## src/rtl/seq_scan_pkg.sv

```systemverilog
// Shared types and defaults for the word-level "101" scan controller.
package seq_scan_pkg;

  localparam int unsigned SCAN_W_DEFAULT = 8;

  typedef enum logic [1:0] {
    S0 = 2'b00,
    S1 = 2'b01,
    S2 = 2'b10
  } det_state_t;

  typedef enum logic [1:0] {
    IDLE,
    SHIFT,
    DRAIN,
    DONE
  } scan_state_t;

endpackage

```

## src/rtl/seq101_det.sv

```systemverilog
// Bit-serial overlapping "101" detector with enable and synchronous clear.
module seq101_det
  import seq_scan_pkg::*;
(
  input  logic clk,
  input  logic rst,
  input  logic en,
  input  logic clr,
  input  logic d,
  output logic out
);

  det_state_t state;

  // State only moves when enabled, so context survives idle gaps
  always_ff @(posedge clk or posedge rst) begin
    if (rst) begin
      state <= S0;
      out   <= 1'b0;
    end else if (clr) begin
      state <= S0;
      out   <= 1'b0;
    end else if (en) begin
      out <= (state == S2) && d;
      case (state)
        S0:      state <= d ? S1 : S0;
        S1:      state <= d ? S1 : S2;
        S2:      state <= d ? S1 : S0;
        default: state <= S0;
      endcase
    end else begin
      out <= 1'b0;
    end
  end

  a_s0_d1: assert property (@(posedge clk) disable iff (rst)
    (en && !clr && state == S0 && d) |=> (state == S1 && !out));
  a_s0_d0: assert property (@(posedge clk) disable iff (rst)
    (en && !clr && state == S0 && !d) |=> (state == S0 && !out));
  a_s1_d1: assert property (@(posedge clk) disable iff (rst)
    (en && !clr && state == S1 && d) |=> (state == S1 && !out));
  a_s1_d0: assert property (@(posedge clk) disable iff (rst)
    (en && !clr && state == S1 && !d) |=> (state == S2 && !out));
  a_s2_d1: assert property (@(posedge clk) disable iff (rst)
    (en && !clr && state == S2 && d) |=> (state == S1 && out));
  a_s2_d0: assert property (@(posedge clk) disable iff (rst)
    (en && !clr && state == S2 && !d) |=> (state == S0 && !out));
  a_hold: assert property (@(posedge clk) disable iff (rst)
    (!en && !clr) |=> (!out && $stable(state)));

endmodule

```

## src/rtl/seq_scan_ctrl.sv

```systemverilog
// Word-level controller: shifts a word MSB-first through the "101" detector
// and returns the per-bit match mask and match count.
module seq_scan_ctrl
  import seq_scan_pkg::*;
#(
  parameter int unsigned W     = SCAN_W_DEFAULT,
  parameter int unsigned CNT_W = $clog2(W + 1)
) (
  input  logic             clk,
  input  logic             rst,
  input  logic             keep_ctx,
  input  logic             in_valid,
  output logic             in_ready,
  input  logic [W-1:0]     in_data,
  output logic             res_valid,
  input  logic             res_ready,
  output logic [W-1:0]     res_mask,
  output logic [CNT_W-1:0] res_count
);

  localparam int unsigned BIT_W = $clog2(W);

  scan_state_t      state;
  logic [W-1:0]     sreg;
  logic [BIT_W-1:0] bit_cnt;
  logic             det_out;
  logic             accept;
  logic             det_en;
  logic             det_clr;

  assign in_ready = (state == IDLE) || ((state == DONE) && res_ready);
  assign accept   = in_valid && in_ready;
  assign det_en   = (state == SHIFT);
  assign det_clr  = accept && !keep_ctx;

  seq101_det u_det (
    .clk (clk),
    .rst (rst),
    .en  (det_en),
    .clr (det_clr),
    .d   (sreg[W-1]),
    .out (det_out)
  );

  // The match pulse lags its bit by one cycle, so the mask shifts in from
  // SHIFT cycle 1 through DRAIN: W pulses land MSB-first in bit order.
  always_ff @(posedge clk or posedge rst) begin
    if (rst) begin
      state     <= IDLE;
      sreg      <= '0;
      bit_cnt   <= '0;
      res_valid <= 1'b0;
      res_mask  <= '0;
      res_count <= '0;
    end else begin
      case (state)
        IDLE: begin
          if (accept) begin
            sreg      <= in_data;
            bit_cnt   <= '0;
            res_mask  <= '0;
            res_count <= '0;
            state     <= SHIFT;
          end
        end
        SHIFT: begin
          sreg    <= {sreg[W-2:0], 1'b0};
          bit_cnt <= bit_cnt + BIT_W'(1);
          if (bit_cnt != '0) begin
            res_mask  <= {res_mask[W-2:0], det_out};
            res_count <= res_count + CNT_W'(det_out);
          end
          if (bit_cnt == BIT_W'(W - 1)) state <= DRAIN;
        end
        DRAIN: begin
          res_mask  <= {res_mask[W-2:0], det_out};
          res_count <= res_count + CNT_W'(det_out);
          res_valid <= 1'b1;
          state     <= DONE;
        end
        DONE: begin
          if (res_ready) begin
            res_valid <= 1'b0;
            if (accept) begin
              sreg      <= in_data;
              bit_cnt   <= '0;
              res_mask  <= '0;
              res_count <= '0;
              state     <= SHIFT;
            end else begin
              state <= IDLE;
            end
          end
        end
        default: state <= IDLE;
      endcase
    end
  end

  a_latency: assert property (@(posedge clk) disable iff (rst)
    accept |=> ##(W + 1) $rose(res_valid));
  a_res_stable: assert property (@(posedge clk) disable iff (rst)
    (res_valid && !res_ready) |=> (res_valid && $stable(res_mask) && $stable(res_count)));
  a_busy_no_ready: assert property (@(posedge clk) disable iff (rst)
    (state == SHIFT || state == DRAIN) |-> !in_ready);

endmodule

```

## config.mk

```make
export PLATFORM = ihp-sg13g2
export DESIGN_NAME = seq_scan_ctrl
export DESIGN_NICKNAME = d
export VERILOG_FILES = /design/src/rtl/seq_scan_pkg.sv /design/src/rtl/seq101_det.sv /design/src/rtl/seq_scan_ctrl.sv
export SDC_FILE = /design/constraint.sdc
export NUM_CORES = 1
export LEC_CHECK = 0
export BUFFER_PORTS_ARGS = -buffer_cell sg13g2_buf_2
export CORE_MARGIN = 22
export CORE_UTILIZATION = 50
export CTS_CLUSTER_SIZE = 8
export DETAILED_ROUTE_END_ITERATION = 7
export GPL_TIMING_DRIVEN = 0
export PLACE_DENSITY = 0.72
export SYNTH_ARGS = -nofsm -noshare
export SYNTH_HDL_FRONTEND = slang
export SYNTH_SLANG_ARGS = --single-unit
export TNS_END_PERCENT = 1
```

## constraint.sdc

```tcl
create_clock -name clk -period 2.5 [get_ports clk]
set_input_delay 0.5 -clock clk [delete_from_list [all_inputs] [get_ports clk]]
set_output_delay 0.5 -clock clk [all_outputs]
set_load 0.1 [all_outputs]
```

==> flow_summary_export.csv, run 1 <==
group,metric,value,unit
outcome,status,"finished clean",
finish,multiInputGateArea,846,µm²
pwr,p_sw_frac,0.378,
global_route,grt_pass1_wl,7490,µm
synthesis,synthMuxAreaShare,0,
global_route,grt_max_degree,9,
critical_path,startpoint_type,"flip-flop",
pwr,p_seq_frac,0.485,
finish,regArea,0.00142,mm²
critical_path,slowest_delay,0.28,ns
finish,antenna_cells,0,
sta,fin_crit,1.74,ns
placed_design,dp_hpwl,3410,µm
pwr,vdd.ir_drop.worst,0.00763,V
pwr,fin_total_pwr,2.00,mW
clocking,ctsResizeCount,0,
clocking,insertion_delay,0.21,ns
die,die_area,0.0130,mm²
die,die_w,114,µm
critical_path,startpoint,"state[0]",
placed_design,place.gp.congestion,0.509,
synthesis,syn_avg_cell_area,17.6,µm²
sta,fin_skew,0.00523,ns
die,die_h,114,µm
sta,min_period_over_period,0.695,
synthesis,synthSimpleGateAreaFrac,0.162,
critical_path,slowest_stage,"buf_2",
critical_path,path_class,"reg -> out",
finish,final_layout_size_suffix_gt1_frac,0.231,
drt,drtIter0Drc,61,
sta,rsz0062_at_grt,"false",
synthesis,ys_ff_latch,29,
finish,syn_to_final_growth,18.2,%
global_route,grt_util_all_layers,0.0533,
pwr,leakage,129,nW
die,initial_core_util,0.517,
global_route,use_metal3,0.0860,
drt,avgRoutedWirePerCell,24.2,µm
die,tapCellCount,0,
critical_path,cp.arrival,1.24,ns
sta,fanout_violations,0,
min_path,min_from,"sreg[0]",
synthesis,synth-xor-area-share,0,
drt,avgViaCountPerCell,6.23,
sta,fin_setup_tns,0,ns
critical_path,end_kind,"primary output",
global_route,antenna_found_initial,0,
pwr,p_int,1.24,mW
drt,ant_nets,0,
critical_path,crit_chain,"buf_8, buf_1, nor2b_1, a21oi_1, buf_2",
global_route,grt_pass1_vias,1210,
finish,fillers,256,
critical_path,crit_fanout,8,
synthesis,synth_compound_area_frac,0.184,
clocking,path_clk_slew,0.04,ns
critical_path,worst-path-buf-inv,3,
clocking,clk_path_buf_depth,2,
global_route,grt_overflow_total,0,
placed_design,port_buffers,25,
critical_path,crit_family,"buffers and inverters",
synthesis,synth_area_leader_cell,"dfrbpq_1",
synthesis,syn_nets,152,
clocking,clock-sinks,29,
finish,finalNonFillerCells,186,
sta,hold_ws,0.287,ns
pwr,pwr-share-clk,0.124,
drt,routed_wl,4500,µm
sta,fmaxAchievable,575,MHz
synthesis,yosysWarningCount,1,
sta,relSlewSlack,0.906,
drt,dr.pass1.iters,4,
drt,routed-via-count,1158,
drt,drcViolationCount,0,
clocking,cts_tree,"done",
die,ios,27,
synthesis,yosysUniqueCellTypes,23,
pwr,switchingPower,0.754,mW
clocking,h-tree-depth,3,
die,coreArea,0.00474,mm²
global_route,grtUsagemetal4,0,
synthesis,synth_ff_type,"dfrbpq_1",
sta,setup_viol_count_final,0,
pwr,pwr-share-comb,0.391,
pwr,p_per_area,690,mW/mm²
clocking,holdBufCountCts,0,
critical_path,required,2.00,ns
clocking,cts_setup_buffers,0,
synthesis,yosysTopAreaCellShare,0.581,
clocking,cts_buffers,9,
synthesis,syn_area,0.00245,mm²
synthesis,yosys-top-cells-area,"dfrbpq_1, o21ai_1, a221oi_1, inv_1, a22oi_1",
synthesis,syn_inst,139,
finish,layout_common_cells,"buf_2, dfrbpq_1, inv_1, o21ai_1, buf_4",
synthesis,synth-seq-area-share,0.581,
synthesis,synth_comb_area_leader,"compound AO/OA/AOI/OAI gates",
placed_design,dp_cells,174,
global_route,grt_util_metal2,0.133,
die,row_count,18,
sta,final-hold-violation-count,0,
run,drv_cap,0,
critical_path,r2r-start,"state[0]",
finish,num-nets-final,198,
min_path,hp-class,"reg -> reg",
sta,drv_slew,0,
clocking,cts_root_buf,"buf_4",
sta,max_slew.worst_pin.slew,0.235,ns
global_route,busiest_layer,"Metal2",
[cell type report]
type                       instances  share of cell area
sequential                        29               0.491
multi-input combinational         86               0.292
timing repair buffer              35               0.103
clock buffer                       9              0.0451
inverter                          17              0.0320
buffer                             7              0.0307
clock inverter                     3             0.00564
[path summary, 6_finish.rpt]
check,end,depth (start not counted),slack [ns]
max in group asynchronous,bit_cnt[1],4,1.50
worst min-delay path,sreg[0],2,0.29
worst min register to register,sreg[0],2,0.29
worst max-delay path,in_ready,5,0.76
worst max register to register,res_mask[3],8,1.16
min in group asynchronous,sreg[2],3,0.71
[layer usage]
layer | vias up | wire length (µm)
Metal1 | 603 | -
Metal5 | - | 0
Metal2 | 518 | 2340
Metal3 | 37 | 2040
Metal4 | 0 | 121
[logic make-up (layout without fill, tap and decap cells)]
| group | Yosys count | in the layout |
|---|---|---|
| AOI/OAI and AO/OA | 42 | 42 |
| buffers and inverters | 24 | 71 |
| DFF | 29 | 29 |
| and+or+nand+nor | 44 | 44 |
[cells in the mapped netlist, types with 2 or more instances]
master and instances:
and2_1 2, or3_1 4, a21oi_1 4, buf_2 4
a221oi_1 7, a21o_1 3, buf_4 2, inv_1 17
nand2b_1 2, nand2_1 10, nand3_1 8, a22oi_1 8
o21ai_1 19, nor2_1 10, nand4_1 3, dfrbpq_1 29
[sequential cells by signal, indices dropped and copies added (netlist names)]
signal,cells
bit_cnt,3
res_count,4
res_mask,8
res_valid,1
sreg,8
state,2
u_det.out,1
u_det.state,2
[stage by stage]
step	instance area (µm²)	util	worst slack (ns)
after detailed placement	2750	0.580	0.849
after CTS	2890	0.611	0.747
final	2890	0.611	0.762
after global placement	2670	0.565	0.856
after global routing	2890	0.611	0.655
after floorplan	2450	-	0.713
[power by group through the flow]
stage	combinational, mW	clock (mW)	sequential, mW
2_1_floorplan	0.363	0	1.19
3_3_place_gp	0.739	0	0.966
3_5_place_dp	0.781	0	0.973
4_1_cts	0.785	0.252	0.967
5_1_grt	0.847	0.273	0.982
6_report	0.782	0.248	0.968
[tightest hold or removal path, cell delays in order (launching register included)]
cell and delay [ns]:
dfrbpq_1 0.18, nand3_1 0.04, o21ai_1 0.04
Note: power is estimated with default switching activity, not from simulation.
==> run 2: changes to the inputs <==
Settings changed: ABC_AREA set to 1.
Clock period 2.5 ns to 1.64 ns, I/O delays scaled along.
==> flow_summary_export.csv, run 2 <==
group,metric,value,unit
clocking,cts_buffers,9,
drt,ant_nets,0,
drt,avgRoutedWirePerCell,21.5,µm
sta,setup_viol_count_final,0,
synthesis,syn_inst,153,
clocking,cts_root_buf,"buf_2",
synthesis,synthTopCellsByCount,"dfrbpq_1, nor2_1, nand2_1, inv_1, o21ai_1",
placed_design,place_worst_setup_slack,0.0955,ns
min_path,hold_depth,3,
placed_design,place.gp.congestion,0.484,
drt,routed_wl,4290,µm
drt,dr.pass1.iters,4,
finish,antenna_cells,0,
critical_path,path_class,"reg -> out",
sta,fin_setup_tns,0,ns
sta,fanout_violations,0,
critical_path,required,1.31,ns
critical_path,r2r-start,"state[0]",
sta,finalWorstSetupSlack,0.111,ns
sta,rsz0062_at_grt,"false",
min_path,hp-class,"in -> reg",
pwr,leakage,129,nW
clocking,clock-sinks,29,
placed_design,port_buffers,26,
global_route,grt_max_degree,9,
synthesis,synth_area_leader_cell,"dfrbpq_1",
finish,layout_common_cells,"buf_2, dfrbpq_1, nor2_1, inv_1, nand2_1",
finish,final_layout_size_suffix_gt1_frac,0.205,
global_route,grt_overflow_total,0,
drt,drtIter0Drc,50,
synthesis,yosysMostFrequentCell,"dfrbpq_1",
finish,multiInputGateArea,856,µm²
global_route,grt_pass1_wl,6920,µm
die,coreArea,0.00470,mm²
critical_path,slowest_stage,"dfrbpq_1",
global_route,grt_util_all_layers,0.0508,
synthesis,syn_avg_cell_area,15.9,µm²
drt,routed-via-count,1116,
clocking,clk_path_buf_depth,2,
clocking,insertion_delay,0.23,ns
die,tapCellCount,0,
run,drv_cap,0,
sta,min_period_over_period,0.932,
synthesis,synth_ff_type,"dfrbpq_1",
placed_design,dp_hpwl,3320,µm
finish,num-nets-final,212,
sta,max_slew.worst_pin.slew,0.224,ns
clocking,holdBufCountCts,0,
finish,reg_top3,"res_mask (8), sreg (8), res_count (4)",
clocking,h-tree-depth,3,
critical_path,end_kind,"primary output",
sta,final-hold-violation-count,0,
synthesis,ys_ff_latch,29,
drt,avgViaCountPerCell,5.58,
die,die_area,0.0129,mm²
synthesis,synth-seq-area-share,0.586,
die,initial_core_util,0.516,
die,row_count,18,
critical_path,crit_fanout,8,
drt,metal2Wirelength,2330,µm
finish,fillers,266,
critical_path,startpoint,"state[0]",
pwr,fin_total_pwr,2.51,mW
clocking,cts_setup_buffers,0,
sta,fin_crit,1.53,ns
synthesis,yosysTopAreaCellShare,0.586,
die,die_h,114,µm
sta,fmaxAchievable,654,MHz
clocking,path_clk_slew,0.05,ns
clocking,ctsResizeCount,0,
finish,syn_to_final_growth,16.5,%
die,ios,27,
sta,relSlewSlack,0.910,
critical_path,reg2reg_depth,11,
clocking,cts_tree,"done",
sta,fin_skew,0.00645,ns
finish,regArea,0.00142,mm²
finish,final_common_cell,"buf_2",
pwr,p_per_area,889,mW/mm²
global_route,grt_pass1_vias,1156,
critical_path,slowest_delay,0.25,ns
sta,drv_slew,0,
synthesis,yosysWarningCount,1,
pwr,vdd.ir_drop.worst,0.00674,V
critical_path,crit_chain,"xnor2_1, inv_1, buf_1, nor2_1, buf_2",
global_route,antenna_found_initial,0,
outcome,status,"finished clean",
synthesis,syn_nets,166,
synthesis,syn_area,0.00243,mm²
critical_path,cp.arrival,1.20,ns
die,die_w,114,µm
critical_path,startpoint_type,"flip-flop",
min_path,min_from,"in_data[4]",
drt,wl_metal3,1940,µm
synthesis,yosysUniqueCellTypes,21,
drt,metal4_length,28,µm
drt,drcViolationCount,0,
synthesis,yosys-top-cells-area,"dfrbpq_1, nor2_1, o21ai_1, nand2_1, inv_1",
run 2: cell count changes in the layout (fill, tap and decap cells not counted), moves of 4 or more:
cell	change
a22oi_1	-7
buf_2	+7
or3_1	-4
nor2_1	+17
a221oi_1	-7
buf_4	-11
nand2_1	+10
nor3_1	+6
run 2: cells by family (layout without fill, tap and decap cells):
kind of cell           after synthesis  count (layout)  share of synthesized area
AO/OA/AOI/OAI                       24              24                     0.0920
XOR/XNOR                             3               3                     0.0180
buffers and inverters               24              71                     0.0613
flip-flops                          29              29                      0.586
AND/OR/NAND/NOR                     73              73                      0.243
run 2: worst paths after layout:
path	to	slack [ns]
min reg2reg	res_mask[7]	0.29
min	sreg[4]	0.28
max reg2reg	res_mask[4]	0.19
min in group asynchronous	sreg[3]	0.54
max	in_ready	0.11
max in group asynchronous	res_mask[1]	0.77
run 2: layer usage:
layer	global-route usage	up-vias	part of all wire
Metal5	0	-	0
Metal4	0	0	0.0065
Metal3	0.0818	6	0.45
Metal2	0.127	501	0.54
Metal1	-	609	-
run 2: per-stage QoR:
stage                     std cells  area, µm²   util  hold slack [ns]
after floorplan                 153       2430      -            0.268
final                           200       2830  0.601            0.277
after global routing            200       2830  0.601            0.242
after global placement          179       2660  0.566            0.278
after CTS                       200       2830  0.601            0.267
after detailed placement        188       2730  0.580            0.282
run 2: report_power, final:
| group | internal (mW) | switching [mW] | total, mW |
|---|---|---|---|
| Clock | 0.112 | 0.157 | 0.270 |
| Combinational | 0.244 | 0.657 | 0.901 |
| Sequential | 1.25 | 0.0851 | 1.34 |
| Total | 1.61 | 0.899 | 2.51 |
run 2: critical path: cells and delay by family, from the launching register on:
| family | cells | cell delay [ns] |
|---|---|---|
| buffers and inverters | 3 | 0.47 |
| DFF | 1 | 0.25 |
| and+or+nand+nor | 1 | 0.11 |
| xor gates and xnor gates | 1 | 0.15 |
run 2: final cells by class:
cell class              instances  share of cell area
multi-input cells             100               0.303
repair buffers                 35               0.107
inverters                      21              0.0443
flip-flops and latches         29               0.503
clock buffers                   9              0.0289
clock inverters                 3             0.00578
plain buffers                   3             0.00835
